**config.mk**
```make
export PLATFORM = ihp-sg13g2
export DESIGN_NAME = rv32i_hazard_ctrl
export DESIGN_NICKNAME = d
export VERILOG_FILES = /design/src/rtl/rv32i_hazard_ctrl.sv
export SDC_FILE = /design/constraint.sdc
export NUM_CORES = 1
export LEC_CHECK = 0
export CAP_MARGIN = 20
export CORE_ASPECT_RATIO = 0.5
export CORE_UTILIZATION = 45
export DETAILED_ROUTE_END_ITERATION = 10
export DONT_BUFFER_PORTS = 1
export GPL_TIMING_DRIVEN = 0
export HOLD_SLACK_MARGIN = 0.06
export SETUP_SLACK_MARGIN = 0.4
export SLEW_MARGIN = 20
export SYNTH_ARGS = -nofsm -noshare
export SYNTH_HDL_FRONTEND = slang
export SYNTH_SLANG_ARGS = --single-unit
```
**constraint.sdc**
```tcl
create_clock -name clk -period 1.85 [get_ports clk]
set_input_delay 0.0925 -clock clk [delete_from_list [all_inputs] [get_ports clk]]
set_output_delay 0.0925 -clock clk [all_outputs]
set_load 0.02 [all_outputs]
```
**src/rtl/rv32i_hazard_ctrl.sv**
```systemverilog
// rv32i_hazard_ctrl: load-use stall, EX forwarding selects and redirect flush sequencing for a 5-stage RV32I pipe
module rv32i_hazard_ctrl #(
   parameter int FLUSH_CYCLES = 2,
   parameter int CNT_W        = 16
) (
   input  logic             clk,
   input  logic             reset,
   input  logic             id_valid,
   input  logic [31:0]      id_iw,
   input  logic             ex_redirect,
   output logic             stall_out,
   output logic             flush_out,
   output logic             ex_bubble,
   output logic [1:0]       fwd_rs1_sel,
   output logic [1:0]       fwd_rs2_sel,
   output logic [CNT_W-1:0] hz_cnt
);
   localparam logic [6:0] OP_R     = 7'b0110011;
   localparam logic [6:0] OP_IALU  = 7'b0010011;
   localparam logic [6:0] OP_LOAD  = 7'b0000011;
   localparam logic [6:0] OP_S     = 7'b0100011;
   localparam logic [6:0] OP_B     = 7'b1100011;
   localparam logic [6:0] OP_JAL   = 7'b1101111;
   localparam logic [6:0] OP_JALR  = 7'b1100111;
   localparam logic [6:0] OP_LUI   = 7'b0110111;
   localparam logic [6:0] OP_AUIPC = 7'b0010111;
   typedef struct packed {
      logic       valid;
      logic [4:0] rd;
      logic       is_load;
   } sb_t;
   typedef enum logic {RUN, FLUSH} state_t;
   state_t     state;
   logic [2:0] fl_cnt;
   sb_t        sb_ex, sb_mem, sb_wb, id_ent;
   logic [6:0] op;
   logic [4:0] rs1, rs2;
   logic       use_rs1, use_rs2, issue, lu_hit;
   logic [1:0] sel1, sel2;
   logic       unused_ok;
   assign op  = id_iw[6:0];
   assign rs1 = id_iw[19:15];
   assign rs2 = id_iw[24:20];
   // the WB entry and the MEM load flag are tracked for completeness but no select depends on them
   assign unused_ok = ^{id_iw[31:25], id_iw[14:12], sb_wb, sb_mem.is_load};
   // decode register usage of the ID instruction; unknown opcodes touch nothing
   always_comb begin
      use_rs1 = op inside {OP_R, OP_IALU, OP_LOAD, OP_S, OP_B, OP_JALR};
      use_rs2 = op inside {OP_R, OP_S, OP_B};
      id_ent.valid   = (op inside {OP_R, OP_IALU, OP_LOAD, OP_JAL, OP_JALR, OP_LUI, OP_AUIPC}) && id_iw[11:7] != 5'd0;
      id_ent.rd      = id_iw[11:7];
      id_ent.is_load = op == OP_LOAD;
   end
   // hazard detection, flush request and forwarding selects seen by the issuing instruction
   always_comb begin
      lu_hit    = sb_ex.valid && sb_ex.is_load && ((use_rs1 && rs1 == sb_ex.rd) || (use_rs2 && rs2 == sb_ex.rd));
      flush_out = state == FLUSH || ex_redirect;
      stall_out = state == RUN && !ex_redirect && id_valid && lu_hit;
      issue     = state == RUN && !ex_redirect && id_valid && !stall_out;
      sel1 = !use_rs1 ? 2'b00 :
             (sb_ex.valid && !sb_ex.is_load && sb_ex.rd == rs1) ? 2'b01 :
             (sb_mem.valid && sb_mem.rd == rs1) ? 2'b10 : 2'b00;
      sel2 = !use_rs2 ? 2'b00 :
             (sb_ex.valid && !sb_ex.is_load && sb_ex.rd == rs2) ? 2'b01 :
             (sb_mem.valid && sb_mem.rd == rs2) ? 2'b10 : 2'b00;
   end
   // shift the shadow scoreboard and register the EX-stage controls
   always_ff @(posedge clk or negedge reset) begin
      if (!reset) begin
         sb_ex       <= '0;
         sb_mem      <= '0;
         sb_wb       <= '0;
         ex_bubble   <= 1'b1;
         fwd_rs1_sel <= 2'b00;
         fwd_rs2_sel <= 2'b00;
      end else begin
         sb_wb       <= sb_mem;
         sb_mem      <= sb_ex;
         sb_ex       <= issue ? id_ent : '0;
         ex_bubble   <= !issue;
         fwd_rs1_sel <= issue ? sel1 : 2'b00;
         fwd_rs2_sel <= issue ? sel2 : 2'b00;
      end
   end
   // redirect flush sequencer; the redirect cycle itself is the first flush cycle
   always_ff @(posedge clk or negedge reset) begin
      if (!reset) begin
         state  <= RUN;
         fl_cnt <= 3'd0;
      end else if (state == RUN) begin
         if (ex_redirect) begin
            state  <= FLUSH_CYCLES > 1 ? FLUSH : RUN;
            fl_cnt <= 3'(FLUSH_CYCLES - 1);
         end
      end else begin
         fl_cnt <= fl_cnt - 3'd1;
         if (fl_cnt <= 3'd1) state <= RUN;
      end
   end
   // saturating count of stall and flush cycles
   always_ff @(posedge clk or negedge reset) begin
      if (!reset) hz_cnt <= '0;
      else if ((stall_out || flush_out) && hz_cnt != '1) hz_cnt <= hz_cnt + 1'b1;
   end
endmodule

```
**ihp-sg13g2_excerpts/config.mk**
```make
# Some lines of ihp-sg13g2/config.mk
# A value set with ?= is a default, which the design's own settings replace.
export DONT_USE_CELLS += \
sg13g2_lgcp_1 \
sg13g2_sighold \
sg13g2_slgcp_1 \
sg13g2_dfrbp_2
export CORE_MARGIN ?= 17.5
export PLACE_DENSITY ?= 0.65
export MIN_ROUTING_LAYER    ?= Metal2
export MAX_ROUTING_LAYER    ?= Metal5
```
**ihp-sg13g2_excerpts/tech.lef**
```lef
# Some lines of ihp-sg13g2/lef/sg13g2_tech.lef
LAYER Metal1
  TYPE ROUTING ;
  DIRECTION HORIZONTAL ;
  PITCH 0.42 ;
  WIDTH 0.16 ;
END Metal1
LAYER Metal2
  TYPE ROUTING ;
  DIRECTION VERTICAL ;
  PITCH 0.48 ;
  WIDTH 0.20 ;
END Metal2
LAYER Metal3
  TYPE ROUTING ;
  DIRECTION HORIZONTAL ;
  PITCH 0.42 ;
  WIDTH 0.20 ;
END Metal3
LAYER Metal4
  TYPE ROUTING ;
  DIRECTION VERTICAL ;
  PITCH 0.48 ;
  WIDTH 0.20 ;
END Metal4
LAYER Metal5
  TYPE ROUTING ;
  DIRECTION HORIZONTAL ;
  PITCH 0.42 ;
  WIDTH 0.20 ;
END Metal5
# Some lines of ihp-sg13g2/lef/sg13g2_stdcell.lef
SITE CoreSite
  CLASS CORE ;
  SIZE 0.48 BY 3.78 ;
END CoreSite
```
**ihp-sg13g2_excerpts/setRC.tcl**
```tcl
# Some lines of ihp-sg13g2/setRC.tcl
# Resistance in kohm and capacitance in pF, per um of wire. Final timing uses extracted values instead.
set_layer_rc -layer Metal2 -resistance 2.53519E-03 -capacitance 1.69121E-04
set_layer_rc -layer Metal3 -resistance 1.54329E-03 -capacitance 1.82832E-04
set_layer_rc -layer Metal4 -resistance 6.31424E-04 -capacitance 1.66454E-04
set_layer_rc -layer Metal5 -resistance 6.84051E-04 -capacitance 8.57431E-05
set_wire_rc -signal -resistance 2.07259E-03 -capacitance 1.73072E-04
set_wire_rc -clock -resistance 2.48603E-03 -capacitance 1.44812E-04
```
**ihp-sg13g2_excerpts/cells.lib**
```liberty
/* An excerpt, not the whole library; the values are those that the flow read. Cells: for some kinds
   of gate, the type with the most total area after synthesis of the first run. Some cells of the
   worst setup path after synthesis of the first run are included. Some of that path's arcs have
   their delay table, with only the index points near the path's slews and loads. Of an arc's
   conditions, only those that set its delay on the path are kept. The other tables are samples, cut
   to their first index points. Other cells, attributes and tables are omitted. */
/* ihp-sg13g2/lib/sg13g2_stdcell_typ_1p20V_25C.lib */
library (sg13g2_stdcell_typ_1p20V_25C) {
  delay_model : table_lookup;
  capacitive_load_unit (1,pf);
  leakage_power_unit : "1pW";
  time_unit : "1ns";
  voltage_unit : "1V";
  nom_temperature : 25;
  nom_voltage : 1.2;
  operating_conditions (sg13g2_stdcell_typ_1p20V_25C) {
    process : 1;
    temperature : 25;
    voltage : 1.2;
  }
  power_lut_template (POWER_7x7ds1) {
    variable_1 : input_transition_time;
    variable_2 : total_output_net_capacitance;
  }
  lu_table_template (TIMING_DELAY_7x7ds1) {
    variable_1 : input_net_transition;
    variable_2 : total_output_net_capacitance;
  }
  power_lut_template (passive_POWER_7x1ds1) {
    variable_1 : input_transition_time;
  }
  cell (sg13g2_a21oi_1) {
    area : 9.072;
    cell_leakage_power : 114.477;
    pin (Y) {
      direction : "output";
      function : "!((A1*A2)+B1)";
      timing () {
        related_pin : "A2";
        timing_sense : negative_unate;
        timing_type : combinational;
        cell_rise (TIMING_DELAY_7x7ds1) {
          index_1 ("0.0186, 0.0966, 0.174");
          index_2 ("0.001, 0.0234");
          values ( \
            "0.0549455, 0.186451", \
            "0.0831245, 0.219637", \
            "0.100136, 0.247476" \
          );
        }
      }
    }
    pin (A1) {
      direction : "input";
      capacitance : 0.00301392;
    }
    pin (A2) {
      direction : "input";
      capacitance : 0.00304949;
    }
    pin (B1) {
      direction : "input";
      capacitance : 0.00287829;
    }
  }
  cell (sg13g2_and4_2) {
    area : 16.3296;
    pin (X) {
      direction : "output";
      function : "(A*B*C*D)";
      timing () {
        related_pin : "B";
        timing_sense : positive_unate;
        timing_type : combinational;
        cell_rise (TIMING_DELAY_7x7ds1) {
          index_1 ("0.0966, 0.174");
          index_2 ("0.001, 0.0468, 0.078");
          values ( \
            "0.186775, 0.286222, 0.333966", \
            "0.213057, 0.31363, 0.361474" \
          );
        }
      }
    }
    pin (A) {
      direction : "input";
      capacitance : 0.00237367;
    }
    pin (B) {
      direction : "input";
      capacitance : 0.00249258;
    }
    pin (C) {
      direction : "input";
      capacitance : 0.00249039;
    }
    pin (D) {
      direction : "input";
      capacitance : 0.0024971;
    }
  }
  cell (sg13g2_dfrbpq_1) {
    area : 48.9888;
    cell_leakage_power : 510.516;
    pin (Q) {
      direction : "output";
      function : "IQ";
      timing () {
        related_pin : "CLK";
        timing_sense : non_unate;
        timing_type : rising_edge;
        cell_rise (TIMING_DELAY_7x7ds1) {
          index_1 ("0.0186, 0.0966, 0.174");
          index_2 ("0.0234, 0.039, 0.0648");
          values ( \
            "0.221556, 0.264872, 0.336742", \
            "0.259702, 0.303134, 0.374646", \
            "0.28525, 0.328671, 0.400172" \
          );
        }
      }
    }
    pin (CLK) {
      direction : "input";
      capacitance : 0.00276968;
      internal_power () {
        rise_power (passive_POWER_7x1ds1) {
          index_1 ("0.0186, 0.0966, 0.174");
          values ( \
            "0.0110468, 0.0106605, 0.0106869" \
          );
        }
      }
    }
    pin (D) {
      direction : "input";
      capacitance : 0.00141962;
    }
    pin (RESET_B) {
      direction : "input";
      capacitance : 0.00508666;
    }
    ff (IQ,IQN) {
      clear : "RESET_B'";
      clocked_on : "CLK";
      next_state : "D";
    }
  }
  cell (sg13g2_mux2_1) {
    area : 18.144;
    pin (X) {
      direction : "output";
      function : "(!S*A0)+(S*A1)";
      timing () {
        related_pin : "S";
        timing_sense : negative_unate;
        timing_type : combinational;
        when : "(A0 * !A1)";
        cell_fall (TIMING_DELAY_7x7ds1) {
          index_1 ("0.0186, 0.0966");
          index_2 ("0.001, 0.0234");
          values ( \
            "0.138607, 0.204684", \
            "0.171992, 0.237997" \
          );
        }
      }
    }
    pin (A0) {
      direction : "input";
      capacitance : 0.00278055;
    }
    pin (A1) {
      direction : "input";
      capacitance : 0.00288461;
    }
    pin (S) {
      direction : "input";
      capacitance : 0.00505031;
    }
  }
  cell (sg13g2_nand2_1) {
    area : 7.2576;
    cell_leakage_power : 81.2456;
    pin (Y) {
      direction : "output";
      function : "!(A*B)";
    }
    pin (A) {
      direction : "input";
      capacitance : 0.00288593;
    }
    pin (B) {
      direction : "input";
      capacitance : 0.00297812;
    }
  }
  cell (sg13g2_nor3_1) {
    area : 9.072;
    pin (Y) {
      direction : "output";
      function : "!(A+B+C)";
      timing () {
        related_pin : "A";
        timing_sense : negative_unate;
        timing_type : combinational;
        cell_rise (TIMING_DELAY_7x7ds1) {
          index_1 ("0.174, 0.3294");
          index_2 ("0.001, 0.0234");
          values ( \
            "0.117871, 0.324683", \
            "0.138629, 0.36402" \
          );
        }
      }
    }
    pin (A) {
      direction : "input";
      capacitance : 0.00301098;
    }
    pin (B) {
      direction : "input";
      capacitance : 0.00302226;
    }
    pin (C) {
      direction : "input";
      capacitance : 0.00289876;
    }
  }
  cell (sg13g2_o21ai_1) {
    area : 9.072;
    pin (Y) {
      direction : "output";
      function : "!((A1+A2)*B1)";
      timing () {
        related_pin : "B1";
        timing_sense : negative_unate;
        timing_type : combinational;
        when : "(!A1 * A2)";
        cell_fall (TIMING_DELAY_7x7ds1) {
          index_1 ("0.0186, 0.0966, 0.174");
          index_2 ("0.001, 0.0234");
          values ( \
            "0.0305325, 0.125421", \
            "0.0513187, 0.164905", \
            "0.0623565, 0.198658" \
          );
        }
      }
    }
    pin (A1) {
      direction : "input";
      capacitance : 0.00337155;
    }
    pin (A2) {
      direction : "input";
      capacitance : 0.0033406;
    }
    pin (B1) {
      direction : "input";
      capacitance : 0.00320963;
    }
  }
  cell (sg13g2_xnor2_1) {
    area : 14.5152;
    cell_leakage_power : 194.767;
    pin (Y) {
      direction : "output";
      function : "!(A^B)";
      internal_power () {
        related_pin : "B";
        rise_power (POWER_7x7ds1) {
          index_1 ("0.0186, 0.0966, 0.174");
          index_2 ("0.001, 0.0234");
          values ( \
            "0.00795466, 0.0079216", \
            "0.00761747, 0.00777512", \
            "0.00762305, 0.00778906" \
          );
        }
      }
    }
    pin (A) {
      direction : "input";
      capacitance : 0.00562179;
    }
    pin (B) {
      direction : "input";
      capacitance : 0.00508831;
    }
  }
}
```
Yosys cells after proc, flatten, opt, wreduce, memory -nomap -nowiden
Index checks and enable logic that the tools add are counted.
W data, S select, Z words.
- RAM bits: 0
- word-level logic and storage cells: 72
- register bits: 38
- latch bits: 0
- bits in read-only memories: 0
- input bits: 36
- memories kept: 0
- output and inout port bits: 23
- div/mod/pow operators: 0
- muxes and demuxes: 14
- $add $sub $neg: 2
- eq/ne operators: 16
- $lt $le $gt $ge: 1
- reductions and logical operators: 27
- shift-type cells: 0
- bitwise logic cells: 1
- multipliers: 0
- operators with widths (kind ; number):
    $eq A5 B5 Y1 ; 6
    $eq A7 B6 Y1 const B ; 3
    $eq A7 B7 Y1 const B ; 3
    $add A16 B1 Y16 const B ; 1
    $mux W2 ; 8
    $ne A16 B16 Y1 const B ; 1
    $logic_and A1 B1 Y1 ; 15
    $eq A7 B5 Y1 const B ; 2
    $eq A7 B2 Y1 const B ; 1
    $mux W7 ; 1
    $reduce_bool A7 Y1 ; 1
    $mux W3 ; 2
    $reduce_bool A6 Y1 ; 1
    $reduce_bool A5 Y1 ; 1
    $logic_not A1 Y1 ; 4
    $le A3 B1 Y1 const B ; 1
    $logic_or A1 B1 Y1 ; 3
    $mux W1 ; 3
    $reduce_bool A3 Y1 ; 1
    $sub A3 B1 Y3 const B ; 1
    $reduce_bool A2 Y1 ; 1
    $not A1 Y1 ; 1

Depth between registers and ports, before layout
Gate-level depths: netlist of the first run.
- word-level depth: 9
- mapped depth: 6
- gate-level depth less buffers: 6

Worst setup path before layout of the first run
No wires, ideal clock.
- path type: flip-flop to flip-flop
- from: register hz_cnt[1]
- to: register hz_cnt[14]
- period minus slack after synthesis: 1.282 ns
- stages on the path, launching flop included: 7
- path slack: 0.568 ns
- setup time: 0.122 ns
- data required time: 1.728 ns
- data arrival time: 1.160 ns
- path buffers: 0
- cell sequence: dfrbpq_1 > and4_2 > nand4_1 > nor3_1 > o21ai_1 > a21oi_1 > mux2_1
- cells in the longest elaborated chain, start to end: 2
- elaborated cells on any way between the ends: 3
- classes of those cells: add/sub: 1; eq/ne: 1; reduce/logical: 1
- RTL lines (item ; line ; source):
    start, declared ; 16 ; output logic [CNT_W-1:0] hz_cnt
    start signal, assigned ; 103 ; else if ((stall_out || flush_out) && hz_cnt != '1) hz_cnt <= hz_cnt + 1'b1;
    parallel branches: the longest is 2 deep, another holds $add A16 B1 Y16 ; n/a ;
Several ways; the timed one is not identified.
A chain may end at the register's enable or synchronous reset.

Final worst setup path of the first run
- from: register hz_cnt[7]
- to: register hz_cnt[6]
- cells in the longest elaborated chain, start to end: 2
- RTL lines (item ; line):
    $ne A16 B16 Y1 ; 103
    $logic_and A1 B1 Y1 ; 103
Every way passes these cells.

Cells and area after synthesis of the first run, for the excerpt's cell types
- cells by type (cell type ; number ; area of all instances (um2)):
    dfrbpq_1 ; 38 ; 1861.6
    xnor2_1 ; 16 ; 232.2
    a21oi_1 ; 19 ; 172.4
    nand2_1 ; 17 ; 123.4
    mux2_1 ; 3 ; 54.4
    nor3_1 ; 5 ; 45.4
    o21ai_1 ; 5 ; 45.4
    and4_2 ; 1 ; 16.3
    other types (24) ; 89 ; 948.9
    all cells ; 193 ; 3499.9

Cell delays on the worst setup path before layout of the first run
No wires, ideal clock.
- path type: flip-flop to flip-flop
- clock arrival at the launching flip-flop: 0.0000 ns
- arcs (cell type ; arc ; edge in and out ; input transition (ns) ; output load (pF) ; cell delay (ns) ; output arrival (ns)):
    dfrbpq_1 ; CLK -> Q ; rise -> rise ; 0.0000 ; 0.0346 ; 0.2434 ; 0.2434
    and4_2 ; B -> X ; rise -> rise ; 0.1478 ; 0.0148 ; 0.2343 ; 0.4777
    nand4_1 ; D -> Y ; rise -> fall ; 0.0664 ; 0.0144 ; 0.2064 ; 0.6842
    nor3_1 ; A -> Y ; fall -> rise ; 0.2035 ; 0.0033 ; 0.1434 ; 0.8276
    o21ai_1 ; B1 -> Y ; rise -> fall ; 0.0992 ; 0.0055 ; 0.0746 ; 0.9022
    a21oi_1 ; A2 -> Y ; fall -> rise ; 0.0608 ; 0.0051 ; 0.0947 ; 0.9969
    mux2_1 ; S -> X ; rise -> fall ; 0.0722 ; 0.0014 ; 0.1628 ; 1.1597
- data arrival time: 1.1597 ns
- data required time: 1.7277 ns
- path slack: 0.5680 ns

==> parameters.txt, run 1 <==
Parameter                              Value

STA
  Top achievable clock speed    734 MHz
  Period utilization    0.737
  Crit path setup slack, layout    487 ps
  Post-route setup TNS    0 ps
  Number of hold violations in the final report    0
  Actual slew at the worst max-slew pin    374 ps
  Max-fanout violation count    0
  Clock Skews    6.01 ps
  Time the final worst path needs with I/O delays and setup    1360 ps
  Number of max-slew violations in the final report    0
  RSZ-0062 raised after global routing    false
  Final setup violation count    0
  Worst slew margin    0.851

Logic synthesis
  Library cell occupying the most area in the post-synthesis netlist    sg13g2_dfrbpq_1
  Share of the yosys chip area belonging to registers    0.532
  Seq cells post-synth    38
  Net count of the mapped netlist    229
  Dominant cells by area after synthesis    sg13g2_dfrbpq_1, sg13g2_xnor2_1, sg13g2_xor2_1, sg13g2_a21oi_1, sg13g2_nand2_1
  Synthesized area per cell    18.1 sq um
  Top post-synthesis cells by count    sg13g2_dfrbpq_1, sg13g2_a21oi_1, sg13g2_nand2_1
  Most instantiated library cell after synthesis    sg13g2_dfrbpq_1
  Cell area after synthesis    roughly 3500 sq um
  Warnings from Yosys    1
  Area fraction of the dominant cell type after synthesis    0.532
  Count of cell types in the netlist    32
  Most frequently used flop master after synthesis    sg13g2_dfrbpq_1
  Gate count of the mapped netlist    193

Floorplan
  Ports    59
  Die outline area    between 15000 and 20000 sq um
  Std-Cell Core Area    between 7000 and 8000 sq um
  Vertical die dimension    97.4 um
  Horizontal extent of the die    160 um
  Effective utilization at floorplan    0.465
  Tap cells    0
  Num rows    16

Route
  Count of TritonRoute iterations in the first routing pass    4
  Total routed wirelength    6150 um
  Antenna Nets Post-Route    0
  Wire length per cell after detailed routing    between 20 and 30 um
  Total number of vias    1383
  Vias per inst    about 6.1
  Drc violations    0
  Number of DRC violations after detailed-routing iteration 0    55

Flow run
  Max-cap check violation count    0

Final layout
  Fill cell instance count of the final layout    around 420
  Fraction of layout cells with a size suffix above 1    0.118
  Syn-to-layout area delta    12.6%
  Diodes inserted    0
  NumNets Final    264

Worst setup path
  Category of cells accounting for the largest share of critical-path delay    compound AO/OA/AOI/OAI gates
  Kind of launch point of the worst setup path    flip-flop
  Ordered list of cells on the worst path    nand4_1, buf_2, nor3_2, a21oi_1, o21ai_1, a21oi_1, xor2_1
  Critical Path Sink Type    flip-flop
  Slowest stage cell on the critical path    sg13g2_dfrbpq_1
  CP max stage delay    280 ps
  Worst Path Arrival    1460 ps
  Cell repeated most along the worst path    sg13g2_a21oi_1
  Max Fanout on Critical Path    7
  Buffer and inverter count on the worst path    1
  R2r startpoint    hz_cnt[7]$_DFFE_PN0P_
  Setup crit start    hz_cnt[7]$_DFFE_PN0P_
  Worst EP required    1950 ps
  Critical path class    reg2reg

Placed design
  Total half-perimeter wirelength after legalization and detailed placement    4590 um
  Port bufs    0
  Setup slack after placement    383 ps
  Final weighted congestion in routability-driven placement    about 0.52

Power and ir drop
  Pwr/cell area    between 500 and 600 nW/um^2
  Worst IR drop on VDD    0.00564 V
  Total power    0.00226 W
  Leak    244 nW

GRT
  Global router's overall resource usage    0.0557
  Pin count of the biggest net entering global routing    39
  First-pass GRT wire length    9340 um
  GRT overflow    0
  Via count of the first global-routing pass    1399
  Initial antenna violation count    0

Clocking
  Bufs on Longest Clock Path    2
  Clock root buffer master    sg13g2_buf_4
  Clock transition at the registers of the reported paths    40 ps
  Clock tree from TritonCTS    done
  H-tree depth    3
  CTS Buf Count    9
  Clock insertion delay at the later pin of the skew report    roughly 230 ps
  Clk sinks    38

Worst hold path
  Launch point of the worst hold path    id_iw[2]
  Class of the most critical hold timing path    in2reg

Status
  Run status    completed
per-layer routing:
metal   share of wire  track usage  routed length, um
Metal5              0            0                  0
Metal4         0.0063            0                 39
Metal3           0.47       0.0901               2910
Metal2           0.52        0.140               3210
area by class of cell:
class                           count  area, sq um  area share
Sequential cell                    38         1870       0.474
Clock inverter                      2         10.9     0.00276
Clock buffer                        9          131      0.0331
Buffer                              1         7.26     0.00184
Inverter                           13         70.8      0.0179
Timing Repair Buffer               24          283      0.0718
Multi-Input combinational cell    141         1570       0.398
cells in the final DEF (no fill, tap or decap), types with 7 or more instances in the layout:
cell type	instances
sg13g2_and2_1	7
sg13g2_dfrbpq_1	33
sg13g2_inv_1	15
sg13g2_nor2_1	7
sg13g2_a21oi_1	18
sg13g2_dlygate4sd3_1	11
sg13g2_buf_4	10
sg13g2_nand3_1	10
sg13g2_xnor2_1	16
sg13g2_buf_1	12
sg13g2_xor2_1	16
sg13g2_nand2_1	16
registers in the layout (all words and copies together) (netlist names):
name	count
sb_ex	7
fwd_rs1_sel	2
sb_mem	6
fwd_rs2_sel	2
hz_cnt	16
ex_bubble	1
state	1
fl_cnt	3
worst paths after layout:
check | slack [ps] | cells past startpoint | end
setup / recovery | 490 | 7 | hz_cnt[6]$_DFFE_PN0P_
hold / removal | 90 | 3 | sb_ex[6]$_DFF_PN0_
setup reg to reg | 490 | 7 | hz_cnt[6]$_DFFE_PN0P_
hold reg to reg | 240 | 0 | sb_mem[6]$_DFF_PN0_
max in group asynchronous | 990 | 3 | hz_cnt[11]$_DFFE_PN0P_
min in group asynchronous | 520 | 2 | sb_mem[4]$_DFF_PN0_
logic make-up (layout without fill, tap and decap cells):
kind of cell              count (synthesis)  after routing  share of synthesized area
AOI/OAI and AO/OA                        29             29                     0.0809
xor gates and xnor gates                 32             32                      0.133
buffers and inverters                    14             49                     0.0223
DFF                                      38             38                      0.532
muxes                                     3              3                     0.0156
and+or+nand+nor                          77             77                      0.217
per-stage QoR:
stage          std cells   util  hold WS (ps)  cell area, sq um
2_1_floorplan        193      -           179              3500
3_3_place_gp         193  0.465           182              3500
3_5_place_dp         195  0.467           181              3510
4_1_cts              220  0.514          72.3              3870
5_1_grt              228  0.524          87.7              3940
6_report             228  0.524          89.5              3940
worst register-to-register path: stages (launching register included):
cell and delay [ps]:
sg13g2_dfrbpq_1 280, sg13g2_nand4_1 130, sg13g2_buf_2 120, sg13g2_nor3_2 150, sg13g2_a21oi_1 100, sg13g2_o21ai_1 170
sg13g2_a21oi_1 170, sg13g2_xor2_1 120
report_power, final:
part	internal (W)	total [W]	switching [W]
clock network	0.000181	0.000359	0.000177
logic	0.000156	0.000304	0.000147
registers	0.00138	0.00159	0.000214
total	0.00172	0.00226	0.000539
what timing repair did:
item	CTS	global route
setup buffers	3	2
hold endpoints to repair	48	0
pin swaps	1	1
resized for setup	0	8
hold buffers	11	0
endpoints found under the setup margin	9	14
Power figures use the tool's default switching activity.
==> run 2, diff against run 1 <==
Clock period 1.85 ns to 1.3 ns, I/O delays scaled along.
==> parameters.txt, run 2 (synthesis results as in run 1) <==
Parameter                              Value

Final layout
  Registers with the most flip-flops    hz_cnt x16, sb_ex x7, sb_mem x6
  Leading cell type in the layout, fill and taps excluded    sg13g2_buf_1
  Syn-to-layout area delta    26.1%
  Fraction of layout cells with a size suffix above 1    0.258
  Non-Filler Instances    264
  Commonest cells after routing, fill and taps aside    sg13g2_buf_1, sg13g2_dfrbpq_1, sg13g2_xnor2_1, sg13g2_xor2_1
  Register with the highest flop count    hz_cnt
  Cell area after layout    roughly 4400 sq um
  Utilization of the core after routing    0.587
  NumNets Final    295
  Number of flip-flops in the largest register    16
  Diodes inserted    0

Clocking
  H-tree depth    3
  Clk sinks    38
  Clock insertion delay at the later pin of the skew report    ~230 ps
  Clock root buffer master    sg13g2_buf_4
  CTS Buf Count    9
  Bufs on Longest Clock Path    2
  Number of hold buffers added after cts    13
  Clock tree from TritonCTS    done
  Clock transition at the registers of the reported paths    40 ps

Floorplan
  Horizontal extent of the die    160 um
  Ports    59
  Tap cells    0
  Vertical die dimension    97.4 um
  Std-Cell Core Area    between 7000 and 8000 sq um
  Num rows    16
  Die outline area    15600 sq um
  Effective utilization at floorplan    0.465

Worst hold path
  Class of the most critical hold timing path    in2reg
  Count of cells along the worst hold path    3

STA
  RSZ-0062 raised after global routing    true
  Actual slew at the worst max-slew pin    240 ps
  Post-route setup TNS    -15.3 ps
  Clock Skews    7.29 ps
  Period utilization    1.01
  Number of hold violations in the final report    0
  Final setup violation count    3
  Number of max-slew violations in the final report    0
  Crit path setup slack, layout    -10.5 ps
  Worst hold slack across all endpoints    18.3 ps
  Time the final worst path needs with I/O delays and setup    roughly 1300 ps
  Top achievable clock speed    between 700 and 800 MHz
  Worst slew margin    0.904
  Max-fanout violation count    0

Route
  Drc violations    0
  Total routed wirelength    7000 um
  Count of TritonRoute iterations in the first routing pass    4
  Vias per inst    6.15
  Total number of vias    1623
  Number of DRC violations after detailed-routing iteration 0    roughly 110
  Wire length per cell after detailed routing    around 27 um
  Antenna Nets Post-Route    0

GRT
  Initial antenna violation count    0
  Pin count of the biggest net entering global routing    39
  Global router's overall resource usage    0.0608
  Via count of the first global-routing pass    roughly 1600
  GRT overflow    0
  First-pass GRT wire length    10300 um

Worst setup path
  Number of cells on the worst reg-to-reg path    7
  Kind of launch point of the worst setup path    flip-flop
  Worst EP required    1420 ps
  Critical path class    reg2reg
  Worst Path Arrival    ~1400 ps
  Critical Path Sink Type    flip-flop
  Max Fanout on Critical Path    5

Placed design
  Final weighted congestion in routability-driven placement    0.529
  Placed instance count    between 150 and 200
  Standard cell area after detailed placement    about 3600 sq um
  Total half-perimeter wirelength after legalization and detailed placement    4600 um
  Port bufs    0

Power and ir drop
  Worst IR drop on VDD    0.00914 V
  Leak    223 nW
  Pwr/cell area    774 nW/um^2

Flow run
  Max-cap check violation count    0

Status
  Run status    finished with violations
  Failing checks    setup timing
-- run 2: changes by cell type in the layout (fill, tap and decap cells not counted), moves of 3 or more --
| cell | before | now |
|---|---|---|
| sg13g2_nor3_2 | 3 | 6 |
| sg13g2_buf_8 | 0 | 3 |
| sg13g2_buf_4 | 10 | 13 |
| sg13g2_nor2_2 | 1 | 4 |
| sg13g2_buf_2 | 1 | 9 |
| sg13g2_buf_1 | 12 | 32 |
| sg13g2_a21oi_2 | 2 | 11 |
| sg13g2_dfrbpq_1 | 33 | 24 |
| sg13g2_a21oi_1 | 18 | 9 |
| sg13g2_nor2_1 | 7 | 4 |
| sg13g2_dfrbpq_2 | 5 | 14 |
| sg13g2_nor3_1 | 5 | 2 |
-- run 2: layer usage --
| layer | routed length (um) | global-route usage | up-vias |
|---|---|---|---|
| Metal4 | 236 | 0.000918 | 0 |
| Metal5 | 0 | 0 | - |
| Metal1 | - | - | 827 |
| Metal3 | 3070 | 0.0930 | 66 |
| Metal2 | 3700 | 0.159 | 730 |
-- run 2: cell type report --
type	count	area [sq um]
fill	385	3100
sequential	38	1890
inverter	13	72.6
clock inverter	2	10.9
clock buffer	14	167
multi-input combinational	141	1660
buffer	1	23.6
timing repair buffer	55	595
-- run 2: power by group --
part,internal (W),switching (W)
Clock,0.000301,0.000276
Sequential,0.00198,0.000313
Combinational,0.000296,0.000255
Total,0.00257,0.000844
-- run 2: worst max-delay path, stage by stage, from the launching register on --
cell and delay, ps:
sg13g2_dfrbpq_2 240, sg13g2_and4_2 210, sg13g2_buf_2 80, sg13g2_and4_1 190
sg13g2_buf_1 90, sg13g2_nand3b_1 110, sg13g2_a21oi_1 100, sg13g2_mux2_1 170
-- run 2: path summary, 6_finish.rpt --
kind	startpoint	endpoint	slack [ps]
max	hz_cnt[0]$_DFFE_PN0P_	hz_cnt[14]$_DFFE_PN0P_	-10
min	ex_redirect	fl_cnt[2]$_DFFE_PN0P_	20
max reg2reg	hz_cnt[0]$_DFFE_PN0P_	hz_cnt[14]$_DFFE_PN0P_	-10
min reg2reg	sb_ex[5]$_DFF_PN0_	sb_mem[5]$_DFF_PN0_	220
max in group asynchronous	reset	hz_cnt[13]$_DFFE_PN0P_	490
min in group asynchronous	reset	state$_DFF_PN0_	500
-- run 2: what timing repair did --
action,4_1_cts,5_1_grt
hold endpoints to repair,50,1
setup buffers,24,10
endpoints found under the setup margin,29,30
gates resized for setup,11,24
cloned,0,0
pin swaps,19,16
-- run 2: metrics by stage --
stage / worst slack, ps / power [W]
after floorplan: 94.4 / 0.00257
after global placement: -41.2 / 0.00267
after CTS: 21.4 / 0.00335
after detailed placement: -50.9 / 0.00270
final: -10.5 / 0.00342
after global routing: -87.1 / 0.00357
==> run 3, diff against run 2 <==
Settings changed: SKIP_CTS_REPAIR_TIMING set to 1.
==> parameters.txt, run 3 (synthesis results as in run 1) <==
Parameter                              Value

Status
  Run status    finished with violations
  Failing checks    fanout limit, setup timing

Route
  Vias per inst    5.90
  Drc violations    0
  Count of TritonRoute iterations in the first routing pass    4
  Total routed wirelength    6680 um
  Wire length per cell after detailed routing    between 20 and 30 um
  Total number of vias    1552
  Antenna Nets Post-Route    0
  Number of DRC violations after detailed-routing iteration 0    approximately 90

Final layout
  Commonest cells after routing, fill and taps aside    sg13g2_buf_1, sg13g2_dfrbpq_1, sg13g2_xnor2_1, sg13g2_xor2_1
  Fill cell instance count of the final layout    396
  Leading cell type in the layout, fill and taps excluded    sg13g2_buf_1
  NumNets Final    294
  Diodes inserted    0
  Syn-to-layout area delta    24.9%
  Fraction of layout cells with a size suffix above 1    0.213
  Utilization of the core after routing    0.582
  Registers with the most flip-flops    hz_cnt x16, sb_ex x7, sb_mem x6
  Number of flip-flops in the largest register    16
  Register with the highest flop count    hz_cnt
  Non-Filler Instances    263

STA
  Time the final worst path needs with I/O delays and setup    1320 ps
  Clock Skews    10.2 ps
  RSZ-0062 raised after global routing    true
  Actual slew at the worst max-slew pin    between 200 and 250 ps
  Final setup violation count    2
  Post-route setup TNS    -36.6 ps
  Period utilization    1.02
  Crit path setup slack, layout    -20.3 ps
  Number of max-slew violations in the final report    0
  Number of hold violations in the final report    0
  Worst slew margin    0.915
  Max-fanout violation count    1
  Top achievable clock speed    757 MHz

Placed design
  Placed instance count    slightly below 200
  Total half-perimeter wirelength after legalization and detailed placement    4600 um
  Port bufs    0
  Setup slack after placement    -50.9 ps
  Final weighted congestion in routability-driven placement    approximately 0.53

Worst setup path
  Worst Path Arrival    1430 ps
  Max Fanout on Critical Path    6
  Critical Path Sink Type    flip-flop
  Kind of launch point of the worst setup path    flip-flop
  Critical path class    reg2reg
  Worst EP required    1410 ps

Floorplan
  Num rows    16
  Tap cells    0
  Ports    59
  Die outline area    15600 sq um
  Vertical die dimension    a little under 100 um
  Std-Cell Core Area    roughly 7500 sq um
  Effective utilization at floorplan    0.465
  Horizontal extent of the die    160 um

Clocking
  Clock insertion delay at the later pin of the skew report    230 ps
  Clk sinks    38
  Clock tree from TritonCTS    done
  Clock transition at the registers of the reported paths    40 ps
  H-tree depth    3
  CTS Buf Count    9
  Clock root buffer master    sg13g2_buf_4
  Bufs on Longest Clock Path    2

Power and ir drop
  Pwr/cell area    767 nW/um^2
  Total power    0.00335 W
  Leak    223 nW
  Worst IR drop on VDD    just over 0.01 V

GRT
  GRT overflow    0
  Pin count of the biggest net entering global routing    39
  Global router's overall resource usage    0.0544
  First-pass GRT wire length    9070 um
  Initial antenna violation count    0
  Via count of the first global-routing pass    1399

Worst hold path
  Class of the most critical hold timing path    in2reg

Flow run
  Max-cap check violation count    0
==> run 3: cell types whose count changed in the layout (fill, tap and decap cells not counted), sizes merged <==
cell	before	now
buf	57	56
==> run 3: report_power, final <==
part	switching (W)	total (W)	internal, W
clock	0.000276	0.000577	0.000301
combinational	0.000233	0.000497	0.000264
sequential	0.000303	0.00228	0.00198
==> run 3: layout make-up <==
cell class              instances  area, sq um  area share
plain buffers                   1         9.07     0.00207
inverters                      13         72.6      0.0166
repair buffers                 54          610       0.139
multi-input cells             141         1610       0.369
clock buffers                  14          167      0.0382
clock inverters                 2         10.9     0.00249
flip-flops and latches         38         1890       0.432
==> run 3: worst paths after layout <==
path,start,to,slack (ps),cells past startpoint
setup / recovery,hz_cnt[13]$_DFFE_PN0P_,hz_cnt[13]$_DFFE_PN0P_,-20,13
hold / removal,ex_redirect,fl_cnt[2]$_DFFE_PN0P_,10,3
setup reg to reg,hz_cnt[13]$_DFFE_PN0P_,hz_cnt[13]$_DFFE_PN0P_,-20,13
hold reg to reg,sb_ex[3]$_DFF_PN0_,sb_mem[3]$_DFF_PN0_,230,0
max in group asynchronous,reset,fwd_rs1_sel[1]$_DFF_PN0_,780,2
min in group asynchronous,reset,hz_cnt[11]$_DFFE_PN0P_,480,2
==> run 3: worst max-delay path, stage by stage, from the launching register on <==
cell and delay (ps):
sg13g2_dfrbpq_2 240, sg13g2_nand3_1 70, sg13g2_buf_4 100, sg13g2_buf_1 70
sg13g2_buf_1 60, sg13g2_buf_1 70, sg13g2_buf_1 60, sg13g2_buf_1 60
sg13g2_buf_1 70, sg13g2_buf_1 80, sg13g2_buf_1 70, sg13g2_buf_1 70
sg13g2_nand2_1 50, sg13g2_mux2_1 120
==> run 3: metrics by stage <==
stage | instance area (sq um) | hold WS (ps)
floorplan | 3540 | 156
global placement | 3540 | 159
detailed placement | 3550 | 158
CTS | 3730 | -86.4
global route | 4370 | -6.55
finish | 4370 | 11.4
==> run 3: routing by layer <==
| metal | global-route usage | routed length (um) | up-vias |
|---|---|---|---|
| Metal1 | - | - | 827 |
| Metal2 | 0.133 | 3630 | 698 |
| Metal3 | 0.0903 | 2930 | 27 |
| Metal4 | 0 | 122 | 0 |
| Metal5 | 0 | 0 | - |
